[src/rtl/mem_access_ctrl.sv]
// mem_access_ctrl: load/store sequencer with sub-word merge, misalignment trap and access counters
module mem_access_ctrl #(
  parameter int CNT_W = 16
) (
  input  logic             clk,
  input  logic             rst_n,
  input  logic             req_valid,
  input  logic             req_write,
  input  logic [1:0]       req_size,
  input  logic             req_unsigned,
  input  logic [31:0]      req_addr,
  input  logic [31:0]      req_wdata,
  output logic             req_ready,
  output logic             resp_valid,
  output logic [31:0]      resp_rdata,
  output logic             misalign,
  output logic             mem_read,
  output logic             mem_write,
  output logic [31:0]      mem_addr,
  output logic [31:0]      mem_wdata,
  input  logic [31:0]      mem_rdata,
  output logic [CNT_W-1:0] ld_count,
  output logic [CNT_W-1:0] st_count
);
  typedef enum logic [2:0] {IDLE, READ, WRITE, RESP, ERR} state_t;
  state_t state_q, state_d;
  logic write_q, uns_q;
  logic [1:0] size_q;
  logic [31:0] addr_q, wdata_q, rdata_q, load_v;
  logic [CNT_W-1:0] ld_q, st_q;
  logic accept, mis_req;
  logic [7:0] byte_v;
  logic [15:0] half_v;
  assign accept  = req_valid && state_q == IDLE;
  assign mis_req = req_size[1] ? req_addr[1:0] != 2'b00 : req_size[0] & req_addr[0];
  // state register; reset aborts any access in flight
  always_ff @(posedge clk or negedge rst_n) begin
    if (!rst_n) state_q <= IDLE;
    else        state_q <= state_d;
  end
  // next state and strobes, all decoded from the registered state
  always_comb begin
    state_d    = state_q;
    req_ready  = 1'b0;
    mem_read   = 1'b0;
    mem_write  = 1'b0;
    resp_valid = 1'b0;
    misalign   = 1'b0;
    unique case (state_q)
      IDLE: begin
        req_ready = 1'b1;
        if (req_valid) state_d = mis_req ? ERR : (req_write && req_size[1]) ? WRITE : READ;
      end
      READ: begin
        mem_read = 1'b1;
        state_d  = write_q ? WRITE : RESP;
      end
      WRITE: begin
        mem_write = 1'b1;
        state_d   = RESP;
      end
      RESP: begin
        resp_valid = 1'b1;
        state_d    = IDLE;
      end
      ERR: begin
        resp_valid = 1'b1;
        misalign   = 1'b1;
        state_d    = IDLE;
      end
      default: state_d = IDLE;
    endcase
  end
  // request capture, read-data capture and saturating completion counters
  always_ff @(posedge clk or negedge rst_n) begin
    if (!rst_n) begin
      write_q <= 1'b0;
      uns_q   <= 1'b0;
      size_q  <= 2'b00;
      addr_q  <= '0;
      wdata_q <= '0;
      rdata_q <= '0;
      ld_q    <= '0;
      st_q    <= '0;
    end else begin
      if (accept) begin
        write_q <= req_write;
        uns_q   <= req_unsigned;
        size_q  <= req_size;
        addr_q  <= req_addr;
        wdata_q <= req_wdata;
      end
      if (state_q == READ) rdata_q <= mem_rdata;
      if (state_q == RESP && !write_q && ld_q != '1) ld_q <= ld_q + 1'b1;
      if (state_q == RESP && write_q && st_q != '1) st_q <= st_q + 1'b1;
    end
  end
  assign byte_v     = rdata_q[{addr_q[1:0], 3'b000} +: 8];
  assign half_v     = rdata_q[{addr_q[1], 4'b0000} +: 16];
  assign load_v     = size_q[1] ? rdata_q :
                      size_q[0] ? {{16{~uns_q & half_v[15]}}, half_v} :
                                  {{24{~uns_q & byte_v[7]}}, byte_v};
  assign resp_rdata = (state_q == RESP && !write_q) ? load_v : 32'h0;
  assign mem_addr   = {2'b00, addr_q[31:2]};
  assign ld_count   = ld_q;
  assign st_count   = st_q;
  // store word: full word as given, or captured word with one lane replaced
  always_comb begin
    mem_wdata = rdata_q;
    if (size_q[1]) mem_wdata = wdata_q;
    else if (size_q[0]) mem_wdata[{addr_q[1], 4'b0000} +: 16] = wdata_q[15:0];
    else mem_wdata[{addr_q[1:0], 3'b000} +: 8] = wdata_q[7:0];
  end
endmodule

[config.mk]
export PLATFORM = ihp-sg13g2
export DESIGN_NAME = mem_access_ctrl
export DESIGN_NICKNAME = d
export VERILOG_FILES = /design/src/rtl/mem_access_ctrl.sv
export SDC_FILE = /design/constraint.sdc
export NUM_CORES = 1
export LEC_CHECK = 0
export ABC_AREA = 1
export BUFFER_PORTS_ARGS = -buffer_cell sg13g2_buf_2
export CAP_MARGIN = 15
export CORE_ASPECT_RATIO = 0.5
export CORE_MARGIN = 20
export CORE_UTILIZATION = 55
export CTS_CLUSTER_SIZE = 8
export DETAILED_ROUTE_END_ITERATION = 7
export PLACE_DENSITY = 0.85
export REMOVE_ABC_BUFFERS = 1
export SKIP_CTS_REPAIR_TIMING = 1
export SLEW_MARGIN = 20
export SYNTH_ARGS = -nofsm -noshare
export SYNTH_HDL_FRONTEND = slang
export SYNTH_SLANG_ARGS = --single-unit
[constraint.sdc]
create_clock -name clk -period 3.5 [get_ports clk]
set_clock_uncertainty 0.15 [all_clocks]
set_input_delay 0.175 -clock clk [delete_from_list [all_inputs] [get_ports clk]]
set_output_delay 0.175 -clock clk [all_outputs]
set_load 0.05 [all_outputs]
* After elaboration in Yosys (flattened, before gate mapping)
Cells that the tools add are included.
** Word-level totals
- Flip-flop bits (word level) :: 135
- Latch bits :: 0
- Memory bits (writable) :: 0
- Bits in read-only memories :: 0
- Input port bits :: 103
- Output and inout bits :: 133
- Logic and storage cells :: 58
- Memories :: 0
** Cells by class
- Add/subtract/negate cells :: 4
- Multiply operators :: 0
- Div/mod/pow operators :: 0
- Order comparisons :: 0
- Equality and inequality tests :: 7
- Shifts and indexed selects :: 6
- Multiplexer cells :: 18
- Bitwise logic cells :: 4
- Reduce and logical (&&, ||, !) cells :: 10
** Operators with widths (count)
- $mux W32 :: 5
- $bwmux W32 :: 2
- $add A16 B1 Y16 const B :: 2
- $ne A16 B16 Y1 const B :: 2
- $shift A16 B7 Y32 const A :: 1
- $shift A8 B7 Y32 const A :: 1
- $shiftx A16 B7 Y32 :: 1
- $shiftx A32 B6 Y16 :: 1
- $shiftx A32 B6 Y8 :: 1
- $shiftx A8 B7 Y32 :: 1
- $neg A5 Y7 :: 2
- $pmux W3 S3 :: 1
- $mux W1 :: 7
- $eq A3 B2 Y1 const B :: 2
- $logic_and A1 B1 Y1 :: 6
- $mux W3 :: 2
- $and A1 B1 Y1 :: 3
- $eq A3 B1 Y1 const B :: 1
- $eq A3 B3 Y1 const B :: 1
- $logic_not A3 Y1 :: 1
- $mux W2 :: 1
- $ne A2 B2 Y1 const B :: 1
- $reduce_bool A2 Y1 :: 1
- $reduce_or A2 Y1 :: 1
- other kinds (2) :: 2

* Depth between registers and ports, before layout
Gate-level depths: netlist of run 1.
- Word-level depth :: 5
- Depth in mapped cells :: 16
- Mapped depth without buffers :: 15

* Worst setup path before layout of run 1
Ideal clock, no wire load.
- Kind :: flip-flop to output port
- Start point :: register addr_q[1]
- End point :: output port resp_rdata[21]
- Arrival time :: 1708 ps
- Data required time :: 3175 ps
- Slack :: 1467 ps
- Stages on the path, launching flop included :: 13
- Path buffers :: 4
- Path through :: dfrbpq_1 -> buf_2 -> nand2_1 -> inv_1 -> a22oi_1 -> a21o_1 -> nand2b_1 -> buf_1 -> a21o_1 -> nand2b_1 -> buf_1 -> buf_2 -> a21oi_1
** Between the ends
- Cells in the longest elaborated chain, start to end :: 5
- Elaborated cells on any way between the ends :: 7
- Classes of those cells :: 2 x shift; 3 x mux; 2 x bitwise
** RTL lines
- start, declared :: RTL line 29 : logic [31:0] addr_q, wdata_q, rdata_q, load_v;
- start signal, assigned :: RTL line 90 : addr_q <= req_addr;
- $shiftx A32 B6 Y8 or $shiftx A32 B6 Y16 (tied branches) :: RTL line 98, 99
- $and A1 B1 Y1, on equally long branches :: RTL line 102, 101
- $mux W32 (*) :: RTL line 101 : size_q[0] ? {{16{~uns_q & half_v[15]}}, half_v} :
- $mux W32 (*) :: RTL line 100 : assign load_v = size_q[1] ? rdata_q :
- $mux W32 (*) :: RTL line 103 : assign resp_rdata = (state_q == RESP && !write_q) ? load_v : 32'h0;
- end, declared :: RTL line 15 : output logic [31:0] resp_rdata,
Every way passes the cells marked *; elsewhere a longest branch is shown, timed or not.

* Worst setup path after layout of run 1
- Start point :: register addr_q[1]
- End point :: output port resp_rdata[28]
Same word-level chain as after synthesis.

==> results of run 1 <==
-- cells in the final DEF (no fill, tap or decap) --
cell type / count
buf_2: 233
dfrbpq_1: 135
nand2_1: 128
a21oi_1: 103
dlygate4sd3_1: 103
buf_1: 83
inv_1: 77
nor2_1: 67
mux2_1: 60
nand3_1: 55
a22oi_1: 37
o21ai_1: 36
buf_8: 33
buf_16: 16
xnor2_1: 12
a21o_1: 8
xor2_1: 8
nor2b_1: 7
a221oi_1: 4
nand2_2: 4
nand4_1: 4
nand2b_1: 3
nor3_2: 3
nor2b_2: 3
tielo: 2
nor3_1: 1
nor2_2: 1
nand3b_1: 1
-- through the flow --
step / hold WS [ns] / setup slack, ns / instance area [um^2] / cells
2_1_floorplan: 0.120 / 0.675 / 12400 / 752
3_3_place_gp: 0.131 / 1.32 / 15100 / 1068
3_5_place_dp: 0.140 / 1.13 / 15100 / 1068
4_1_cts: -0.179 / 0.805 / 16700 / 1124
5_1_grt: 0.165 / 0.547 / 18400 / 1227
6_report: 0.144 / 0.622 / 18400 / 1227
-- power groups by stage --
stage	Sequential [mW]	Clock, mW	Combinational, mW
floorplan	3.51	0	1.83
global placement	3.20	0	3.06
detailed placement	3.22	0	3.13
CTS	3.22	1.94	3.16
global route	3.29	2.03	3.57
finish	3.26	1.96	3.41
-- critical path: stages, from the launching register on --
cell and delay [ns]:
dfrbpq_1 0.24, nand2_1 0.27, inv_1 0.25, a22oi_1 0.12
a21o_1 0.15, nand2b_1 0.30, a21o_1 0.19, nand2b_1 0.12
buf_1 0.20, a21oi_1 0.15, buf_2 0.18
-- state kept, by name (all words and copies together) (netlist names) --
name,cells
state_q,3
st_count,16
uns_q,1
size_q,2
wdata_q,32
ld_count,16
addr_q,32
rdata_q,32
write_q,1
-- worst paths after layout --
path	from	end	slack, ns
setup / recovery	addr_q[1]	resp_rdata[28]	0.62
hold / removal	wdata_q[27]	wdata_q[27]	0.14
setup reg to reg	st_count[0]	st_count[10]	1.13
hold reg to reg	wdata_q[27]	wdata_q[27]	0.14
max in group asynchronous	rst_n	rdata_q[11]	1.93
min in group asynchronous	rst_n	st_count[10]	0.27
-- kinds of logic after synthesis --
| kind of cell | count (synthesis) | share of synthesized area |
|---|---|---|
| multiplexers | 60 | 0.0830 |
| AO/OA/AOI/OAI | 188 | 0.139 |
| XOR/XNOR | 20 | 0.0221 |
| AND/OR/NAND/NOR | 277 | 0.169 |
| flip-flops | 135 | 0.504 |
| buffers and inverters | 153 | 0.0821 |
| other | 1 | 0.000554 |
-- layout make-up --
cell class | count | area share
clock buffer | 49 | 0.0819
clock inverter | 7 | 0.00207
inverter | 70 | 0.0207
multi-input combinational | 545 | 0.295
sequential | 135 | 0.360
tie | 2 | 0.000790
timing repair buffer | 419 | 0.240
-- per-layer routing --
layer | vias up | track usage
Metal3 | 767 | 0.152
Metal5 | - | 0
Metal4 | 51 | 0.00671
Metal1 | 3664 | -
Metal2 | 3859 | 0.327
-- cell usage after synthesis --
master    number  area (um^2)
a221oi_1       4         58.1
nor3_1         1         9.07
nor2b_2        3         38.1
buf_1         73          530
buf_4          3         43.5
xnor2_1       12          174
dfrbpq_1     135         6610
buf_2          3         27.2
nor2_1        67          486
nand2_2        4         43.5
nor2_2         1         10.9
tielo          1         7.26
xor2_1         8          116
nor3_2         3         49.0
a22oi_1       37          401
nor2b_1        7         63.5
inv_1         70          381
mux2_1        60         1090
o21ai_1       36          327
a21oi_1      103          934
nand2_1      128          929
nand3b_1       1         12.7
buf_8          4         94.3
nand4_1        4         43.5
nand3_1       55          499
a21o_1         8          102
nand2b_1       3         27.2
==> out/results.tsv, run 1 <==
metric	value	unit
vias per inst	6.80	
FMAX	0.348	GHz
Multi-input gate area	0.00541	mm^2
wl on Metal2	21400	um
clock sinks	135	
Residual DRC	0	
num rows	28	
GRT Overall Usage	0.116	
drt first-iter violations	1049	
width of the die	258	um
Max Cap Viol	0	
failing checks	max-fanout violations	
post-DP HPWL	26500	um
Fin. Hold Viols	0	
Vias	8341	
Die Y	149	um
total power	8.64	mW
CP arrival	2.55	ns
CP max FO	8	
Tcrit/Tclk final	0.822	
Clk pwr share	0.227	
RSZ-0062 raised after global routing	no	
Final #Nets	1325	
Antenna Cells	0	
Die Area	0.0385	mm^2
R2R cell count	15	
status	finished, violations left	
Final Core Density	0.796	
cts bufs inserted	49	
hold crit path type	reg2reg	
sequential power share	0.378	
Worst-path clk slew	0.02	ns
Fill cells	779	
largest net degree at the start of global routing	17	
switch share	0.383	
hold path cells	2	
Tap Count	0	
global-route wire length before repair	51500	um
effective utilization at floorplan	0.568	
port bufs	233	
Antenna Violating Nets Remaining	0	
Synth cell types	27	
combinational share of power	0.395	
gr ovfl total	0	
Cell Int Power	5.33	mW
final wirelength	41400	um
FF+latch count, synth	135	
sequential share of the synthesized area	0.504	
Final Max Slew Viols	0	
worst skew pair latency	0.36	ns
Rel. slew slack	0.807	
share of cells above drive strength 1	0.239	
leakage power	491	nW
max-fanout violation count	1	
top layer reached by signal wires	Metal5	
synthesized area per cell	15.7	um^2
WS Path Type	reg2out	
core area	0.0231	mm^2
Max rail drop VDD	9.96	mV
final setup fails	0	
Setup TNS	0	ns
CTS tree	done	
CTS H-tree depth	5	
NetSw	3.31	mW
# IOs	236	
Cell Area, Synth	0.0131	mm^2
Crit. End Element	output port	
routability cong.	0.528	
initial antenna violation count	0	
PD cells	471	mW/mm^2
Metal4 wire len	5720	um
wire length per cell	33.7	um
area delta synth->final	40.1	%
Worst-Margin Slew	0.485	ns
CTS root buffer	buf_8	
startpoint types	register	
Worst EP required	3.17	ns
vias in the first global route	6982	
Metal3 wire length	14000	um
Syn. warnings	1	
Final min period	2.88	ns
register area	0.00661	mm^2
synthesized netlist cell count	834	
Pre-antenna DRT Iters	5	
Clock Path Buffers	3	
Note: power is estimated with default switching activity, not from simulation.
==> run 2, diff against run 1 <==
Settings changed: CORE_UTILIZATION 55 to 53, PLACE_DENSITY 0.85 to 0.82.
Clock period 3.5 ns to 2.7 ns, I/O delays scaled along.
==> out/results.tsv, run 2 (synthesized netlist as in run 1, its figures left out) <==
metric	value	unit
cts bufs inserted	49	
NetSw	4.14	mW
Die Y	151	um
PD cells	601	mW/mm^2
max incr delay on CP	0.26	ns
sequential power share	0.381	
CP bufs+invs	3	
Fin. Hold Viols	0	
share of cells above drive strength 1	0.239	
Residual DRC	0	
Crit. End Element	output port	
combinational share of power	0.390	
port bufs	233	
drt first-iter violations	735	
Tap Count	0	
Place WS	0.392	ns
width of the die	262	um
largest net degree at the start of global routing	17	
placed cell area	0.0152	mm^2
routability cong.	0.537	
global-route wire length before repair	49900	um
Worst EP required	2.41	ns
Tcrit/Tclk final	1.00	
Die Area	0.0397	mm^2
worst skew pair latency	0.36	ns
CP max FO	8	
Clock Path Buffers	3	
wire length per cell	30.9	um
Clk pwr share	0.228	
CTS root buffer	buf_8	
vias per inst	6.38	
Finished Cell Area	0.0184	mm^2
FMAX	0.370	GHz
Worst-path clk slew	0.03	ns
total power	11.1	mW
final setup fails	1	
initial antenna violation count	0	
hold crit path type	reg2reg	
final wirelength	38100	um
most common cell after layout, fill and taps aside	buf_2	
vias in the first global route	6935	
failing checks	max-fanout violations, negative setup slack	
Vias	7849	
gr ovfl total	0	
Top Registers	addr_q x32, rdata_q x32, wdata_q x32	
num rows	28	
post-DP HPWL	26100	um
area delta synth->final	40.4	%
CP arrival	2.42	ns
CTS tree	done	
Setup TNS	-0.00431	ns
Worst-Margin Slew	0.497	ns
Final Max Slew Viols	0	
crit-path leading delay family	simple AND/OR/NAND/NOR gates	
Rel. slew slack	0.802	
clock sinks	135	
WS Path Type	reg2out	
CP Cell Sequence	nand2_1, inv_1, a22oi_1, a21o_1, nand2b_1, a21o_1, nand2b_1, buf_1, a21oi_1, buf_2	
Fill cells	878	
Antenna Violating Nets Remaining	0	
register area	0.00661	mm^2
Pre-antenna DRT Iters	4	
most frequent cells in the layout	buf_2, dfrbpq_1, nand2_1	
switch share	0.374	
GRT Overall Usage	0.107	
core area	0.0235	mm^2
Setup WS post-layout	-0.00431	ns
Final #Nets	1329	
Max rail drop VDD	14.1	mV
Crit-path slowest cell	nand2b_1	
# IOs	236	
Antenna Cells	0	
Final min period	2.70	ns
max-fanout violation count	1	
status	finished, violations left	
Cell Int Power	6.92	mW
Max Cap Viol	0	
Multi-input gate area	0.00541	mm^2
leakage power	504	nW
startpoint types	register	
effective utilization at floorplan	0.557	
CTS H-tree depth	5	
[run 2: cell types whose count changed in the layout (fill, tap and decap cells not counted), sizes merged]
cell | previous run | this run
buf | 365 | 367
dlygate4sd3 | 103 | 105
[run 2: area by class of cell]
cell class / instances / share of cell area
clock buffer: 49 / 0.0817
clock inverter: 7 / 0.00207
inverter: 70 / 0.0207
multi-input combinational: 545 / 0.294
sequential: 135 / 0.359
tie: 2 / 0.000788
timing repair buffer: 423 / 0.242
[run 2: worst paths after layout]
| path | from | to | slack, ns | cells after the start |
|---|---|---|---|---|
| hold reg to reg | wdata_q[20] | wdata_q[20] | 0.14 | 2 |
| setup reg to reg | st_count[0] | st_count[11] | 0.36 | 15 |
| max in group asynchronous | rst_n | st_count[9] | 1.33 | 5 |
| min in group asynchronous | rst_n | addr_q[18] | 0.26 | 2 |
| setup / recovery | addr_q[0] | resp_rdata[22] | -0.004 | 10 |
| hold / removal | wdata_q[20] | wdata_q[20] | 0.14 | 2 |
[run 2: power groups by stage]
| stage | combinational, mW | sequential (mW) | clock, mW |
|---|---|---|---|
| floorplan | 2.38 | 4.55 | 0 |
| global placement | 3.95 | 4.16 | 0 |
| detailed placement | 4.03 | 4.19 | 0 |
| CTS | 4.07 | 4.17 | 2.51 |
| global route | 4.55 | 4.27 | 2.61 |
| finish | 4.32 | 4.22 | 2.53 |
[run 2: per-layer routing]
metal	GRT usage	wire length, um	vias up
Metal1	-	-	3656
Metal2	0.296	20900	3598
Metal3	0.144	13100	563
Metal4	0.00509	3960	32
Metal5	0	180	-
[run 2: worst register-to-register path, delay by kind of cell, from the launching register on]
| kind | cells | stage delay, ns |
|---|---|---|
| simple gates | 14 | 1.65 |
| flops | 1 | 0.23 |
| buf+inv | 1 | 0.19 |
[run 2: per-stage QoR]
stage	cells	hold WS [ns]	util
after global placement	1070	0.131	0.644
after floorplan	752	0.0820	-
final	1231	0.144	0.783
after detailed placement	1070	0.140	0.644
after global routing	1231	0.153	0.783
after CTS	1126	-0.214	0.710
==> run 3, diff against run 2 <==
Settings changed: GPL_ROUTABILITY_DRIVEN set to 0, REMOVE_ABC_BUFFERS 1 to unset.
==> out/results.tsv, run 3 (synthesized netlist as in run 1, its figures left out) <==
metric	value	unit
status	finished, violations left	
failing checks	max-fanout violations	
Fill cells	857	
Crit. End Element	output port	
Max rail drop VDD	17.0	mV
gr ovfl total	0	
R2R cell count	15	
Die Area	0.0397	mm^2
most common cell after layout, fill and taps aside	buf_2	
core area	0.0235	mm^2
max-fanout violation count	1	
Setup TNS	0	ns
Antenna Violating Nets Remaining	0	
Rel. slew slack	0.855	
Vias	7866	
# IOs	236	
Multi-input gate area	0.00541	mm^2
Place WS	0.408	ns
largest net degree at the start of global routing	17	
effective utilization at floorplan	0.557	
CTS tree	done	
register area	0.00661	mm^2
post-DP HPWL	26700	um
Setup WS post-layout	0.229	ns
Hold Crit Endpoint	wdata_q[16]	
final wirelength	39000	um
final setup fails	0	
PD cells	602	mW/mm^2
startpoint types	register	
placed cell area	0.0151	mm^2
vias in the first global route	6795	
global-route wire length before repair	49600	um
Final min period	2.47	ns
Final #Nets	1324	
Worst EP required	2.41	ns
FMAX	0.405	GHz
Tap Count	0	
clock sinks	135	
CP Cell Sequence	nand2_1, inv_1, a22oi_1, a21o_1, nand2b_1, a21o_1, nand2b_1, buf_1, a21oi_1, buf_2	
width of the die	262	um
Fin. Hold Viols	0	
GRT Overall Usage	0.108	
num rows	28	
drt first-iter violations	732	
Clock Path Buffers	3	
Tcrit/Tclk final	0.915	
origin of the critical flop-to-flop path	st_count[0]	
Finished Cell Area	0.0184	mm^2
total power	11.0	mW
leakage power	512	nW
worst skew pair latency	0.36	ns
hold crit path type	reg2reg	
Worst-path clk slew	0.03	ns
CTS root buffer	buf_8	
CP bufs+invs	3	
Max Cap Viol	0	
Crit-path slowest cell	dfrbpq_1	
hold path cells	2	
share of cells above drive strength 1	0.240	
R2R setup slack	0.37	ns
Residual DRC	0	
RSZ-0062 raised after global routing	no	
wire length per cell	31.8	um
CP arrival	2.19	ns
Final Max Slew Viols	0	
Pre-antenna DRT Iters	5	
initial antenna violation count	0	
port bufs	233	
Worst-Margin Slew	0.364	ns
Top Registers	addr_q x32, rdata_q x32, wdata_q x32	
vias per inst	6.42	
Antenna Cells	0	
CP max FO	8	
cts bufs inserted	49	
crit-path leading delay family	compound AO/OA/AOI/OAI gates	
hold_ws	0.158	ns
Die Y	151	um
CTS H-tree depth	5	
max incr delay on CP	0.23	ns
R2R Path End	st_count[4]	
WS Path Type	reg2out	
worst hold start	wdata_q[16]	
area delta synth->final	40.1	%
most frequent cells in the layout	buf_2, dfrbpq_1, nand2_1	
==> run 3: area by class of cell <==
class / instances / share of cell area
Clock buffer: 49 / 0.0819
Clock inverter: 7 / 0.00207
Inverter: 70 / 0.0207
Multi-Input combinational cell: 545 / 0.295
Sequential cell: 135 / 0.360
Tie cell: 2 / 0.000790
Timing Repair Buffer: 418 / 0.240
==> run 3: layer usage <==
layer	vias to the layer above	GRT usage	wire length, um
Metal2	3689	0.290	21900
Metal3	495	0.148	13600
Metal4	33	0.00725	3370
Metal5	-	0.000692	204
Metal1	3649	-	-
==> run 3: worst max-delay path by stage <==
stage	from	to	cells past startpoint
final	addr_q[0]	resp_rdata[30]	10
after global routing	addr_q[1]	resp_rdata[24]	10
after CTS	addr_q[1]	resp_rdata[24]	10
after detailed placement	st_count[0]	st_count[7]	15
after global placement	st_count[1]	st_count[6]	15
after floorplan	st_count[0]	st_count[9]	16
==> run 3: report_power, final <==
part           internal, mW  total, mW  switching (mW)
combinational          1.36       4.26            2.90
clock                  1.76       2.54           0.774
sequential             3.78       4.25           0.467
total                  6.91       11.0            4.14
==> run 3: metrics by stage <==
| step | std cells | utilization |
|---|---|---|
| 2_1_floorplan | 835 | - |
| 3_3_place_gp | 1066 | 0.643 |
| 3_5_place_dp | 1066 | 0.643 |
| 4_1_cts | 1122 | 0.709 |
| 5_1_grt | 1226 | 0.781 |
| 6_report | 1226 | 0.781 |
==> run 3: worst register-to-register path: stages, from the launching register on <==
cell      delay [ns]
dfrbpq_1        0.23
nand2_2         0.08
nor2b_1         0.11
nand2_1         0.11
nor2b_2         0.08
nand2_1         0.10
nor2b_2         0.07
nand2_1         0.10
nor2b_2         0.10
nand4_1         0.17
nor2b_1         0.16
nand3_1         0.27
nand2_2         0.13
buf_1           0.18
nand2_1         0.09
nand2_1         0.05
